### src/rtl/drive_ctrl_seq.sv
// Floppy drive control core: input synchronisers, stepper FSM with a 1-deep step queue,
// track-limit handling, spindle spin-up qualification and selectable pin-34 behaviour.
module drive_ctrl_seq #(
  parameter int DRIVE_NUM   = 1,
  parameter int SEL_W       = 4,
  parameter int NUM_TRACKS  = 80,
  parameter int STEP_SETTLE = 3000,
  parameter int SPINUP_CYC  = 500000,
  parameter int PIN34_MODE  = 0
) (
  input  logic             clk,
  input  logic             rst,
  input  logic             dens_sel,
  input  logic             in_use,
  input  logic [SEL_W-1:0] drive_sel,
  input  logic             motor_on,
  input  logic             dir_sel,
  input  logic             step,
  input  logic             ind_sens,
  input  logic             t00_sens,
  input  logic             wpr_sens,
  input  logic             dsk_sens,
  output logic             index,
  output logic             track_0,
  output logic             wr_protect,
  output logic             ready,
  output logic             spin_en,
  output logic             spin_ss,
  output logic [3:0]       step_drv,
  output logic             head_load,
  output logic             front_LED,
  output logic             step_busy,
  output logic [6:0]       trk_count
);

  localparam int IN_W = SEL_W + 9;
  localparam int SC_W = (STEP_SETTLE > 1) ? $clog2(STEP_SETTLE + 1) : 1;
  localparam int SP_W = $clog2(SPINUP_CYC + 1);
  localparam logic [6:0] TRK_MAX = 7'(NUM_TRACKS - 1);
  // Synchronisers reset to the bus-idle level so no spurious edges appear after reset
  localparam logic [IN_W-1:0] SYNC_RST = {1'b0, 1'b1, 1'b1, 1'b0, 1'b1, 1'b1, 1'b0, 1'b0, 1'b0,
                                          {SEL_W{1'b1}}};

  typedef enum logic [1:0] {IDLE, MOVE, SETTLE} state_t;

  logic [IN_W-1:0]  sync1_d, sync1_q, sync_q;
  logic             dens_s, in_use_s, motor_on_s, dir_s, step_s, ind_s, t00_s, wpr_s, dsk_s;
  logic [SEL_W-1:0] drive_sel_s;
  logic             sel, step_edge, dsk_fall, at_speed;

  state_t           state_d, state_q;
  logic [SC_W-1:0]  cnt_d, cnt_q;
  logic             pend_d, pend_q, pdir_d, pdir_q, dir_d, dir_q;
  logic [3:0]       phase_d, phase_q;
  logic [6:0]       trk_d, trk_q;
  logic [SP_W-1:0]  spin_cnt_d, spin_cnt_q;
  logic             chg_d, chg_q, step_prev_q, dsk_prev_q;
  logic             index_d, track_0_d, wr_protect_d, ready_d, spin_en_d, spin_ss_d;
  logic             head_load_d, front_led_d, step_busy_d;
  logic             index_q, track_0_q, wr_protect_q, ready_q, spin_en_q, spin_ss_q;
  logic             head_load_q, front_led_q, step_busy_q;

  assign {dens_s, in_use_s, motor_on_s, dir_s, step_s, ind_s, t00_s, wpr_s, dsk_s,
          drive_sel_s} = sync_q;

  always_comb begin
    sync1_d   = {dens_sel, in_use, motor_on, dir_sel, step, ind_sens, t00_sens, wpr_sens,
                 dsk_sens, drive_sel};
    sel       = ~drive_sel_s[DRIVE_NUM];
    step_edge = step_prev_q & ~step_s & sel;
    dsk_fall  = dsk_prev_q & ~dsk_s;

    state_d = state_q;
    cnt_d   = cnt_q;
    pend_d  = pend_q;
    pdir_d  = pdir_q;
    dir_d   = dir_q;
    phase_d = phase_q;
    trk_d   = trk_q;

    if (state_q != IDLE && step_edge && !pend_q) begin
      pend_d = 1'b1;
      pdir_d = dir_s;
    end

    case (state_q)
      IDLE: begin
        // A leftover pending step (after an ignored move) takes precedence over a new edge
        if (pend_q) begin
          state_d = MOVE;
          dir_d   = pdir_q;
          pend_d  = step_edge;
          pdir_d  = dir_s;
        end else if (step_edge) begin
          state_d = MOVE;
          dir_d   = dir_s;
        end
      end
      MOVE: begin
        if (!dir_q && trk_q != TRK_MAX) begin
          phase_d = {phase_q[2:0], phase_q[3]};
          trk_d   = trk_q + 7'd1;
          state_d = SETTLE;
          cnt_d   = SC_W'(STEP_SETTLE - 1);
        end else if (dir_q && !t00_s) begin
          phase_d = {phase_q[0], phase_q[3:1]};
          if (trk_q != 7'd0) trk_d = trk_q - 7'd1;
          state_d = SETTLE;
          cnt_d   = SC_W'(STEP_SETTLE - 1);
        end else begin
          state_d = IDLE;
        end
      end
      SETTLE: begin
        if (cnt_q == '0) begin
          if (pend_q || step_edge) begin
            state_d = MOVE;
            dir_d   = pend_q ? pdir_q : dir_s;
            pend_d  = 1'b0;
          end else begin
            state_d = IDLE;
          end
        end else begin
          cnt_d = cnt_q - SC_W'(1);
        end
      end
      default: state_d = IDLE;
    endcase

    if (state_q == IDLE && t00_s) trk_d = 7'd0;

    spin_en_d  = ~motor_on_s;
    spin_ss_d  = dens_s;
    at_speed   = (spin_cnt_q == SP_W'(SPINUP_CYC));
    if (!spin_en_d)    spin_cnt_d = '0;
    else if (at_speed) spin_cnt_d = spin_cnt_q;
    else               spin_cnt_d = spin_cnt_q + SP_W'(1);

    chg_d = chg_q;
    if (step_edge && dsk_s) chg_d = 1'b0;
    if (dsk_fall)           chg_d = 1'b1;

    index_d      = ~(~ind_s & sel);
    track_0_d    = ~(t00_s & sel);
    wr_protect_d = ~(wpr_s & sel);
    ready_d      = (PIN34_MODE != 0) ? ~(sel & chg_q) : ~(sel & at_speed & dsk_s);
    head_load_d  = sel & ~in_use_s & dsk_s;
    front_led_d  = spin_en_d | head_load_d;
    step_busy_d  = (state_d != IDLE);
  end

  always_ff @(posedge clk) begin
    if (rst) begin
      sync1_q      <= SYNC_RST;
      sync_q       <= SYNC_RST;
      step_prev_q  <= 1'b1;
      dsk_prev_q   <= 1'b0;
      state_q      <= IDLE;
      cnt_q        <= '0;
      pend_q       <= 1'b0;
      pdir_q       <= 1'b0;
      dir_q        <= 1'b0;
      phase_q      <= 4'b0001;
      trk_q        <= 7'd0;
      spin_cnt_q   <= '0;
      chg_q        <= 1'b1;
      index_q      <= 1'b1;
      track_0_q    <= 1'b1;
      wr_protect_q <= 1'b1;
      ready_q      <= 1'b1;
      spin_en_q    <= 1'b0;
      spin_ss_q    <= 1'b0;
      head_load_q  <= 1'b0;
      front_led_q  <= 1'b0;
      step_busy_q  <= 1'b0;
    end else begin
      sync1_q      <= sync1_d;
      sync_q       <= sync1_q;
      step_prev_q  <= step_s;
      dsk_prev_q   <= dsk_s;
      state_q      <= state_d;
      cnt_q        <= cnt_d;
      pend_q       <= pend_d;
      pdir_q       <= pdir_d;
      dir_q        <= dir_d;
      phase_q      <= phase_d;
      trk_q        <= trk_d;
      spin_cnt_q   <= spin_cnt_d;
      chg_q        <= chg_d;
      index_q      <= index_d;
      track_0_q    <= track_0_d;
      wr_protect_q <= wr_protect_d;
      ready_q      <= ready_d;
      spin_en_q    <= spin_en_d;
      spin_ss_q    <= spin_ss_d;
      head_load_q  <= head_load_d;
      front_led_q  <= front_led_d;
      step_busy_q  <= step_busy_d;
    end
  end

  assign index      = index_q;
  assign track_0    = track_0_q;
  assign wr_protect = wr_protect_q;
  assign ready      = ready_q;
  assign spin_en    = spin_en_q;
  assign spin_ss    = spin_ss_q;
  assign step_drv   = phase_q;
  assign head_load  = head_load_q;
  assign front_LED  = front_led_q;
  assign step_busy  = step_busy_q;
  assign trk_count  = trk_q;

endmodule
### config.mk
export PLATFORM = asap7
export DESIGN_NAME = drive_ctrl_seq
export DESIGN_NICKNAME = d
export VERILOG_FILES = /design/src/rtl/drive_ctrl_seq.sv
export SDC_FILE = /design/constraint.sdc
export NUM_CORES = 1
export LEC_CHECK = 0
export BUFFER_PORTS_ARGS = -buffer_cell BUFx2_ASAP7_75t_R
export CORE_ASPECT_RATIO = 1.4
export CORE_MARGIN = 1.2
export CORE_UTILIZATION = 47
export CORNER = TC
export CTS_BUF_LIST = BUFx4_ASAP7_75t_R
export CTS_CLUSTER_SIZE = 40
export DETAILED_ROUTE_END_ITERATION = 6
export PLACE_DENSITY = 0.72
export RECOVER_POWER = 50
export SLEW_MARGIN = 0
export SYNTH_ARGS = -nofsm -noshare
export SYNTH_HDL_FRONTEND = slang
export SYNTH_SLANG_ARGS = --single-unit
### constraint.sdc
# times in ps, capacitances in fF
create_clock -name clk -period 390 [get_ports clk]
set_input_delay 78 -clock clk [delete_from_list [all_inputs] [get_ports clk]]
set_output_delay 78 -clock clk [all_outputs]
set_load 5 [all_outputs]
**Word level (Yosys, flattened, before mapping)**

Cells that the tools add are included.

- Bits in read-only memories: 0
- Memory bits (writable): 0
- Output and inout bits: 20
- Memories kept: 0
- Word-level logic and storage cells: 106
- Bits in latches: 0
- Register bits after elaboration: 83
- Bits of input ports: 15

- Divide/modulo/power cells: 0
- $lt $le $gt $ge: 0
- Reductions and logical operators: 24
- Multiply operators: 0
- Add/subtract/negate cells: 4
- Bitwise gates (word level): 19
- Shift operators: 0
- Equality and inequality tests: 9
- Multiplexer cells: 30

Operators with widths:

| kind | number |
|---|---|
| 12-bit 2-to-1 mux | 3 |
| 12-bit case mux with 2 select lines | 1 |
| 7-bit 2-to-1 mux | 3 |
| 19-bit by 1-bit adder with 19-bit output (second input constant) | 1 |
| 19-bit equality test (second input constant) | 1 |
| 1-bit 2-to-1 mux | 13 |
| 12-bit logical NOT | 1 |
| 2-bit nonzero test | 6 |
| 12-bit by 1-bit subtractor with 12-bit output (second input constant) | 1 |
| 2-bit 2-to-1 mux | 5 |
| 1-bit bitwise AND | 9 |
| 1-bit NOT | 9 |
| 4-bit 2-to-1 mux | 2 |
| 7-bit by 1-bit adder with 7-bit output (second input constant) | 1 |
| 7-bit != test (second input constant) | 1 |
| 7-bit nonzero test | 1 |
| 7-bit by 1-bit subtractor with 7-bit output (second input constant) | 1 |
| 2-bit != test (second input constant) | 3 |
| 3-bit != test (second input constant) | 2 |
| 2-bit case mux with 3 select lines | 1 |
| 3-bit AND reduction | 2 |
| 1-bit logical AND | 5 |
| 1-bit case mux with 2 select lines | 2 |
| 4-bit AND reduction | 1 |
| 8 further kinds | 11 |

**Longest topological paths before layout**

Gate-level depths: netlist of run 1.

- Depth in word-level cells: 9
- Depth in mapped cells: 12

**Worst setup path before layout of run 1**

Ideal clock, no wire load.

- Path type: reg-to-reg
- Start: register trk_q[0], in the netlist trk_count[0]
- End: register trk_q[6], in the netlist trk_count[6]
- Slack: -18.7 ps
- Path buffers: 1
- Required time: 369.6 ps
- Setup time: 20.4 ps
- Arrival: 388.3 ps
- Cell stages (with the launch flop): 12
- Cells stage by stage: DFFHQNx1 OR4x1 OR3x2 NAND2x2 INVx2 BUFx3 FAx1 AND3x1 AOI21x1 OAI21x1 AND5x1 AO221x1

- Word-level cells in the longest chain between the ends: 4

RTL lines:

| item | RTL line | text |
|---|---|---|
| start, declared | 55 | `logic [6:0] trk_d, trk_q;` |
| start signal, assigned | 187 | `trk_q <= trk_d;` |
| 7-bit by 1-bit subtractor with 7-bit output or 7-bit != test (tied branches) | 107, 100 |  |
| 7-bit 2-to-1 mux or 1-bit logical AND (tied branches) | 107, 100 |  |
| 7-bit 2-to-1 mux or 2-bit nonzero test (tied branches) | - |  |
| 7-bit 2-to-1 mux or 3-bit AND reduction (tied branches) | - |  |

Several ways; a longest one is shown, not always the timed one. The select of a mux whose other input is x is not followed.
A chain may end at the register's enable or synchronous reset.

**Final worst setup path of run 1**

Ends and elaborated chain as after synthesis.

==> metrics.md, run 1 <==
| Metric | Value |
|---|---|
| Port Buffers | 31 |
| Post-synthesis sequential area ratio | 45.9% |
| Post-synthesis net count | 377 |
| FF+latch area | 22.5 um^2 |
| Worst Path Class, Setup | reg2reg |
| # hold bufs at CTS | 0 |
| Flop2flop setup slack | 23 ps |
| Post-route setup TNS | 0 ps |
| Chip height | 14.5 um |
| PwrDens | 7060 nW/um^2 |
| First-pass GRT wire length | 1300 um |
| HPWL after DPL | 559 um |
| Non-filler cells, final | 497 |
| Count leader, synth | DFFHQNx1 |
| Critical path arrival | 419 ps |
| Antenna-violating nets left | 0 |
| Worst-path fanout max | 5 |
| Via/cell ratio | 6.11 |
| Area growth syn-to-layout | 13.1% |
| Tcrit/Tclk final | 94.2% |
| Nets@finish | 420 |
| Placed Instances | 481 |
| Design area | 55.3 um^2 |
| Die area | 159 um^2 |
| Lkg Pwr | 53.5 nW |
| Commonest cells post-synth | DFFHQNx1, INVx1, NAND2x1, AND3x1, AND2x2 |
| Initial Util | 48.2% |
| Final setup fails | 0 |
| Total clock sinks | 77 |
| Post-synth top area cell | DFFHQNx1 |
| Post-Syn Area per Cell | 0.135 um^2 |
| Num CTS Buffers | 9 |
| CP top delay family | simple AND/OR/NAND/NOR gates |
| Final Routed Wirelength | 758 um |
| CTS Root Buffer Type | BUFx4 |
| Max-cap viol count | 0 |
| Fin. Hold Viols | 0 |
| CP max stage delay | 63 ps |
| Clock slew at reported path FFs | 25 ps |
| Placed inst area | 53.8 um^2 |
| Slew @ Worst Pin | 124 ps |
| Sw power | 0.0000985 W |
| Initial DRC Count | 65 |
| Worst path required time | 442 ps |
| Share of cells above drive strength 1 | 35.5% |
| Buf/Inv on CP | 1 |
| Post-CTS Setup Bufs | 0 |
| DRC viols | 0 |
| Worst Min Path Start | dens_sel |
| Worst hold slack | 30.4 ps |
| Num rows | 44 |
| Post-synthesis async set-or-reset flop share | 0% |
| R2R depth | 10 |
| Yosys warning count | 1 |
| Hold Path Depth | 2 |
| Slew Limit Headroom | 61.4% |
| GRT Overall Usage | 6.21% |
| Largest cells by area after synthesis | DFFHQNx1, NAND2x1, AND3x1 |
| Peak VDD IR | 0.00188 V |
| TritonCTS clock tree | done |
| Synth Instances | 361 |
| Ant. Diodes | 0 |
| Minimum clock period | 367 ps |
| Max-slew violation count | 0 |
| CP cell instances | OR4x1, OR3x2, NAND2x2, INVx2, FAx1, AND3x1, AOI21x1, OAI21x1, AND5x1, AO221x1 |
| Overflow after GRT | 0 |
| Core Footprint | 101 um^2 |
| Fmax | 2720 MHz |
| H-tree Lvls | 3 |
| Clock share of power | 35.5% |
| Distinct cells, synth | 32 |
| Multi-input gate area | 23.1 um^2 |
| Post-CTS sizing | 0 |
| CP endpoint kind | flip-flop |
| Min-Delay Path Class | in2reg |
| DRT Pass-1 Iters | 4 |
| Fill count | 536 |
| Area share of the largest cell type after synthesis | 45.9% |
| Hold Crit Endpoint | sync1_q[12] |
| RSZ-0062 raised after global routing | false |
| Reg2Reg Capture Point | trk_count[6] |
| Largest net degree at the start of global routing | 26 |
| Yosys reg bits | 77 |
| # IOs | 35 |
| Vias after detailed routing | 3038 |
| Comb power frac | 3.8% |
| Status | completed |
| Gpl congestion | 0.516 |
| Clock Skews | 4.21 ps |
| Bufs on Longest Clock Path | 2 |
| Clock latency on the worst-skew pair | 64 ps |
| Avg WL per Cell | 1.53 um |
| Seq pwr share | 60.7% |
| Int Power | 0.000292 W |
| Post-Syn Area | 48.9 um^2 |
| Vias in the first global route | 3038 |
| Slowest CP cell | DFFHQNx2 |
| Sw Ratio | 25.2% |
| Die W | 11.0 um |
| Critical Path Source Type | flip-flop |
| Reg2reg start | trk_count[0] |
| Commonest register cell after synthesis | DFFHQNx1 |
==> routing by layer <==
layer	wire, um	global-route usage [%]	up-vias
M1	-	-	1294
M2	278	12.1	1602
M3	399	13.2	114
M4	50	2.25	28
M5	30	2.67	0
M6	0	0	0
M7	0	0	-
==> area by class of cell <==
cell class                      count  share of cell area, %
Clock buffer                        9                   1.66
Tap cell                           88                   4.64
Multi-Input combinational cell    224                   41.8
Clock inverter                      7                   1.11
Inverter                           45                   3.59
Sequential cell                    77                   40.6
Timing Repair Buffer               47                   6.54
==> sequential cells by signal, summed over array words and instances (netlist names), 2 cells and up <==
register / cells
spin_cnt_q: 19
cnt_q: 12
sync1_q: 10
sync_q: 10
trk_count: 7
step_drv: 4
state_q: 2
==> worst max-delay path by stage <==
stage,startpoint,end,slack (ps),cells past startpoint
after floorplan,trk_count[0],trk_count[6],-10,11
after global placement,trk_count[0],trk_count[6],27,10
after detailed placement,trk_count[0],trk_count[6],21,10
after CTS,trk_count[0],trk_count[6],21,10
after global routing,trk_count[0],trk_count[6],7,10
final,trk_count[0],trk_count[6],23,10
==> worst reg2reg max path, stage delays in order (launching register included) <==
cell      delay, ps
DFFHQNx2         63
OR4x1            40
OR3x2            42
NAND2x2          22
INVx2            16
FAx1             34
AND3x1           36
AOI21x1          23
OAI21x1          16
AND5x1           43
AO221x1          22
==> cell usage in the layout, fill, tap and decap left out, drive strengths merged, types with 2 or more instances in the layout <==
master  Yosys  final
OR2        16     16
NOR2       10     10
NOR3        2      2
OR5         4      4
AND4        6      6
OA211      12     12
INV        45     52
OAI21      10     10
AND2       25     25
AND5        9      9
AO21        7      7
XOR2        4      4
BUF        15     56
OA21       14     14
AOI211      6      6
DFFHQN     77     77
AOI21       7      7
NAND2      30     30
XNOR2       8      8
OR3        22     22
OR4         2      2
AND3       26     26
==> metrics by stage <==
step | setup slack (ps) | utilization, % | power [W]
4_1_cts | 21.1 | 54.6 | 0.000393
3_5_place_dp | 21.0 | 53.1 | 0.000262
3_3_place_gp | 26.8 | 53.1 | 0.000262
2_1_floorplan | -10.2 | - | 0.000258
6_report | 22.7 | 54.6 | 0.000391
5_1_grt | 6.95 | 54.6 | 0.000402
==> logic make-up after synthesis <==
kind of cell	count (synthesis)	share of synthesized area (%)
XOR/XNOR	12	3.97
buffers and inverters	60	6.77
AO/OA/AOI/OAI	58	14.0
AND/OR/NAND/NOR	153	29.0
flip-flops	77	45.9
adder cells (fa/ha/maj)	1	0.417
==> power by group through the flow <==
stage / Combinational, W / Clock (W) / Sequential [W]
after floorplan: 0.0000114 / 0 / 0.000247
after CTS: 0.0000151 / 0.000141 / 0.000237
after global placement: 0.0000150 / 0 / 0.000247
after detailed placement: 0.0000150 / 0 / 0.000247
after global routing: 0.0000156 / 0.000149 / 0.000237
final: 0.0000147 / 0.000139 / 0.000237
Note: power is estimated with default switching activity, not from simulation.
==> run 2: changes to the inputs <==
--- a/config.mk
+++ b/config.mk
@@ -6,14 +6,16 @@
 export NUM_CORES = 1
 export LEC_CHECK = 0
 export BUFFER_PORTS_ARGS = -buffer_cell BUFx2_ASAP7_75t_R
+export CELL_PAD_IN_SITES_DETAIL_PLACEMENT = 1
+export CELL_PAD_IN_SITES_GLOBAL_PLACEMENT = 1
 export CORE_ASPECT_RATIO = 1.4
 export CORE_MARGIN = 1.2
-export CORE_UTILIZATION = 47
+export CORE_UTILIZATION = 44
 export CORNER = TC
 export CTS_BUF_LIST = BUFx4_ASAP7_75t_R
 export CTS_CLUSTER_SIZE = 40
 export DETAILED_ROUTE_END_ITERATION = 6
-export PLACE_DENSITY = 0.72
+export PLACE_DENSITY = 0.81
 export RECOVER_POWER = 50
 export SLEW_MARGIN = 0
 export SYNTH_ARGS = -nofsm -noshare
==> metrics.md, run 2 (synthesis results as in run 1) <==
| Metric | Value |
|---|---|
| Status | completed |
| Lkg Pwr | 53.4 nW |
| Core Footprint | 108 um^2 |
| Ant. Diodes | 0 |
| Tcrit/Tclk final | 94.0% |
| CP endpoint kind | flip-flop |
| WL M4 | 48 um |
| RSZ-0062 raised after global routing | false |
| Share of cells above drive strength 1 | 35.6% |
| HPWL after DPL | 609 um |
| Clock slew at reported path FFs | 23 ps |
| Minimum clock period | 367 ps |
| H-tree Lvls | 3 |
| Total clock sinks | 77 |
| Num CTS Buffers | 9 |
| Worst Path Class, Setup | reg2reg |
| Avg WL per Cell | 1.63 um |
| GR Layer Usage M2 | 11.9% |
| Vias in the first global route | 3212 |
| GRT busiest layer | M3 |
| Max-cap viol count | 0 |
| Final Routed Wirelength | 816 um |
| Port Buffers | 31 |
| Post-CTS sizing | 0 |
| Max FFs per register | 19 |
| # hold bufs at CTS | 0 |
| Largest net degree at the start of global routing | 25 |
| Critical Path Source Type | flip-flop |
| Clock latency on the worst-skew pair | 64 ps |
| CTS Root Buffer Type | BUFx4 |
| Area growth syn-to-layout | 13.1% |
| Worst path required time | 441 ps |
| Slew @ Worst Pin | 101 ps |
| TritonCTS clock tree | done |
| Slew Limit Headroom | 68.5% |
| Fill count | 724 |
| Bufs on Longest Clock Path | 2 |
| Grt M4 use | 2.24% |
| DRT Pass-1 Iters | 4 |
| Overflow after GRT | 0 |
| First-pass GRT wire length | 1390 um |
| PwrDens | 6900 nW/um^2 |
| Placed inst area | 54.0 um^2 |
| WL M2 | 294 um |
| Most frequent cells in the layout | DFFHQNx1, INVx1, BUFx2 |
| Fmax | 2730 MHz |
| Fin. Hold Viols | 0 |
| Via/cell ratio | 6.30 |
| Tot Pwr | 0.000382 W |
| DRC viols | 0 |
| Biggest register | spin_cnt_q |
| Routed wl M3 | 436 um |
| Die W | 11.3 um |
| Final setup fails | 0 |
| Min-Delay Path Class | in2reg |
| Post-CTS Setup Bufs | 0 |
| Most common cell after layout, fill and taps aside | DFFHQNx1 |
| # IOs | 35 |
| M3 usage | 13.4% |
| Worst-path fanout max | 5 |
| Final Core Density | 51.4% |
| Num rows | 45 |
| Initial Util | 45.4% |
| Peak VDD IR | 0.00185 V |
| Vias after detailed routing | 3150 |
| Design area | 55.3 um^2 |
| Nets@finish | 421 |
| Critical path arrival | 418 ps |
| Leading registers by flop count | spin_cnt_q: 19 flops, cnt_q: 12 flops |
| Initial DRC Count | 65 |
| Antenna-violating nets left | 0 |
| Die area | 168 um^2 |
| Chip height | 14.9 um |
| Gpl congestion | 0.495 |
| GRT Overall Usage | 6.36% |
| Clock Skews | 4.76 ps |
| Max-slew violation count | 0 |
==> run 2: worst paths after layout <==
| path | startpoint | endpoint | slack, ps | cells past startpoint |
|---|---|---|---|---|
| min reg2reg | sync1_q[7] | sync_q[7] | 44 | 1 |
| max | trk_count[0] | trk_count[6] | 23 | 10 |
| max reg2reg | trk_count[0] | trk_count[6] | 23 | 10 |
| min | t00_sens | sync1_q[6] | 31 | 2 |
==> run 2: stage by stage <==
step | setup TNS, ps | setup slack [ps] | hold WS (ps) | std cells
after floorplan | -10.2 | -10.2 | 45.7 | 361
after global placement | 0 | 25.3 | 46.1 | 484
after detailed placement | 0 | 21.6 | 46.2 | 484
after CTS | 0 | 21.8 | 28.7 | 500
after global routing | 0 | 9.34 | 25.7 | 500
final | 0 | 23.2 | 31.0 | 500
==> run 2: area by class of cell <==
type | instances | area [um^2] | area share, %
Multi-Input combinational cell | 224 | 23.1 | 41.8
Clock buffer | 10 | 1.02 | 1.85
Inverter | 45 | 1.98 | 3.59
Sequential cell | 77 | 22.5 | 40.6
Clock inverter | 6 | 0.379 | 0.685
Timing Repair Buffer | 48 | 3.69 | 6.67
Tap cell | 90 | 2.62 | 4.75
==> run 2: metal layers <==
metal  vias up  part of all wire, %
M4          29                  5.9
M5           0                  4.5
M1        1296                    -
M7           -                    0
M6           0                    0
M3          90                   53
M2        1735                   36
==> run 2: worst max-delay path, stage by stage (launching register included) <==
cell and delay [ps]:
DFFHQNx2 62, OR4x1 40, OR3x2 42, NAND2x2 22, INVx2 16, FAx1 33, AND3x1 36, AOI21x1 23
OAI21x1 16, AND5x1 42, AO221x1 22
==> run 2: report_power, final <==
| group | total (W) | internal [W] | switching (W) |
|---|---|---|---|
| sequential | 0.000237 | 0.000235 | 0.00000196 |
| clock | 0.000129 | 0.0000506 | 0.0000788 |
| combinational | 0.0000148 | 0.00000615 | 0.00000864 |
| total | 0.000382 | 0.000292 | 0.0000894 |
==> run 3: changes to the inputs <==
--- a/config.mk
+++ b/config.mk
@@ -10,13 +10,13 @@
 export CELL_PAD_IN_SITES_GLOBAL_PLACEMENT = 1
 export CORE_ASPECT_RATIO = 1.4
 export CORE_MARGIN = 1.2
-export CORE_UTILIZATION = 44
+export CORE_UTILIZATION = 43
 export CORNER = TC
-export CTS_BUF_LIST = BUFx4_ASAP7_75t_R
 export CTS_CLUSTER_SIZE = 40
 export DETAILED_ROUTE_END_ITERATION = 6
-export PLACE_DENSITY = 0.81
+export PLACE_DENSITY = 0.8
 export RECOVER_POWER = 50
+export SKIP_CTS_REPAIR_TIMING = 1
 export SLEW_MARGIN = 0
 export SYNTH_ARGS = -nofsm -noshare
 export SYNTH_HDL_FRONTEND = slang
==> metrics.md, run 3 (synthesis results as in run 1) <==
| Metric | Value |
|---|---|
| Status | completed |
| Buf/Inv on CP | 1 |
| Clock latency on the worst-skew pair | 64 ps |
| Most common cell after layout, fill and taps aside | DFFHQNx1 |
| Area growth syn-to-layout | 14.3% |
| Avg WL per Cell | 1.69 um |
| HPWL after DPL | 627 um |
| Slew @ Worst Pin | 123 ps |
| Final Routed Wirelength | 847 um |
| Placed inst area | 53.8 um^2 |
| Critical path arrival | 431 ps |
| Max-cap viol count | 0 |
| Antenna-violating nets left | 0 |
| WL M4 | 48 um |
| Final Core Density | 50.2% |
| Biggest register | spin_cnt_q |
| Overflow after GRT | 0 |
| WL M2 | 313 um |
| CTS Root Buffer Type | BUFx4 |
| Slew Limit Headroom | 61.4% |
| Worst Min Path Start | t00_sens |
| Peak VDD IR | 0.00265 V |
| Clock slew at reported path FFs | 24 ps |
| Routed wl M3 | 454 um |
| Minimum clock period | 380 ps |
| Post-route setup TNS | 0 ps |
| Vias after detailed routing | 3117 |
| Flop2flop setup slack | 10 ps |
| CP max stage delay | 63 ps |
| PwrDens | 7690 nW/um^2 |
| DRC viols | 0 |
| Initial DRC Count | 61 |
| CP cell instances | OR4x1, OR3x2, NAND2x2, INVx2, FAx1, AND3x1, AOI21x1, OAI21x1, AND5x1, AO221x1 |
| Final setup fails | 0 |
| Max-slew violation count | 0 |
| TritonCTS clock tree | done |
| # IOs | 35 |
| Port Buffers | 31 |
| Tot Pwr | 0.000430 W |
| GRT Overall Usage | 6.31% |
| Reg2reg start | trk_count[0] |
| Critical Path Source Type | flip-flop |
| Via/cell ratio | 6.23 |
| R2R depth | 10 |
| Num rows | 46 |
| First-pass GRT wire length | 1420 um |
| Largest net degree at the start of global routing | 26 |
| Core Footprint | 111 um^2 |
| Most frequent cells in the layout | DFFHQNx1, INVx1, BUFx2 |
| Fin. Hold Viols | 0 |
| Share of cells above drive strength 1 | 35.3% |
| CP endpoint kind | flip-flop |
| Total clock sinks | 77 |
| Slowest CP cell | DFFHQNx2 |
| Bufs on Longest Clock Path | 2 |
| Chip height | 15.0 um |
| Ant. Diodes | 0 |
| Nets@finish | 419 |
| Hold Path Depth | 2 |
| Clock Skews | 4.24 ps |
| Die W | 11.4 um |
| Worst-path fanout max | 5 |
| DRT Pass-1 Iters | 2 |
| Fmax | 2630 MHz |
| Worst Path Class, Setup | reg2reg |
| Min-Delay Path Class | in2reg |
| Die area | 171 um^2 |
| Worst path required time | 441 ps |
| Leading registers by flop count | spin_cnt_q: 19 flops, cnt_q: 12 flops |
| Design area | 55.9 um^2 |
| Initial Util | 43.9% |
| Lkg Pwr | 54.2 nW |
| Reg2Reg Capture Point | trk_count[6] |
| Gpl congestion | 0.497 |
| Hold Crit Endpoint | sync1_q[6] |
| CP top delay family | simple AND/OR/NAND/NOR gates |
| Vias in the first global route | 3238 |
| H-tree Lvls | 3 |
| Tcrit/Tclk final | 97.4% |
| Max FFs per register | 19 |
| Num CTS Buffers | 9 |
-- run 3: cell types whose count changed in the layout (fill, tap and decap cells not counted), sizes merged --
cell,change
INV,-5
BUF,+3
-- run 3: through the flow --
step	worst slack [ps]	instances	hold slack, ps
finish	10.0	500	30.9
global route	-0.786	500	25.9
CTS	10.2	499	29.3
detailed placement	10.4	483	46.3
global placement	16.7	483	46.0
floorplan	-10.2	361	45.7
-- run 3: area by class of cell --
| class | instances | area (um^2) |
|---|---|---|
| Clock buffer | 15 | 2.03 |
| Clock inverter | 1 | 0.0729 |
| Fill cell | 735 | 55.4 |
| Inverter | 45 | 1.98 |
| Multi-Input combinational cell | 224 | 23.1 |
| Sequential cell | 77 | 22.5 |
| Tap cell | 92 | 2.68 |
| Timing Repair Buffer | 46 | 3.53 |
-- run 3: power by group --
part	total (W)	internal [W]	switching, W
registers	0.000237	0.000235	0.00000199
clock network	0.000178	0.0000989	0.0000789
logic	0.0000148	0.00000615	0.00000859
-- run 3: worst max-delay path by stage --
stage | startpoint | end | cells after the start
floorplan | trk_count[0] | trk_count[6] | 11
global placement | trk_count[0] | trk_count[6] | 10
detailed placement | trk_count[0] | trk_count[6] | 10
CTS | trk_count[0] | trk_count[6] | 10
global route | trk_count[0] | trk_count[6] | 10
finish | trk_count[0] | trk_count[6] | 10
-- run 3: routing by layer --
layer | GRT usage [%] | vias to the layer above | share of wire, %
M6 | 0 | 0 | 0
M3 | 14.2 | 88 | 54
M7 | 0 | - | 0
M2 | 11.4 | 1709 | 37
M5 | 2.73 | 0 | 3.7
M1 | - | 1292 | -
M4 | 2.28 | 28 | 5.7
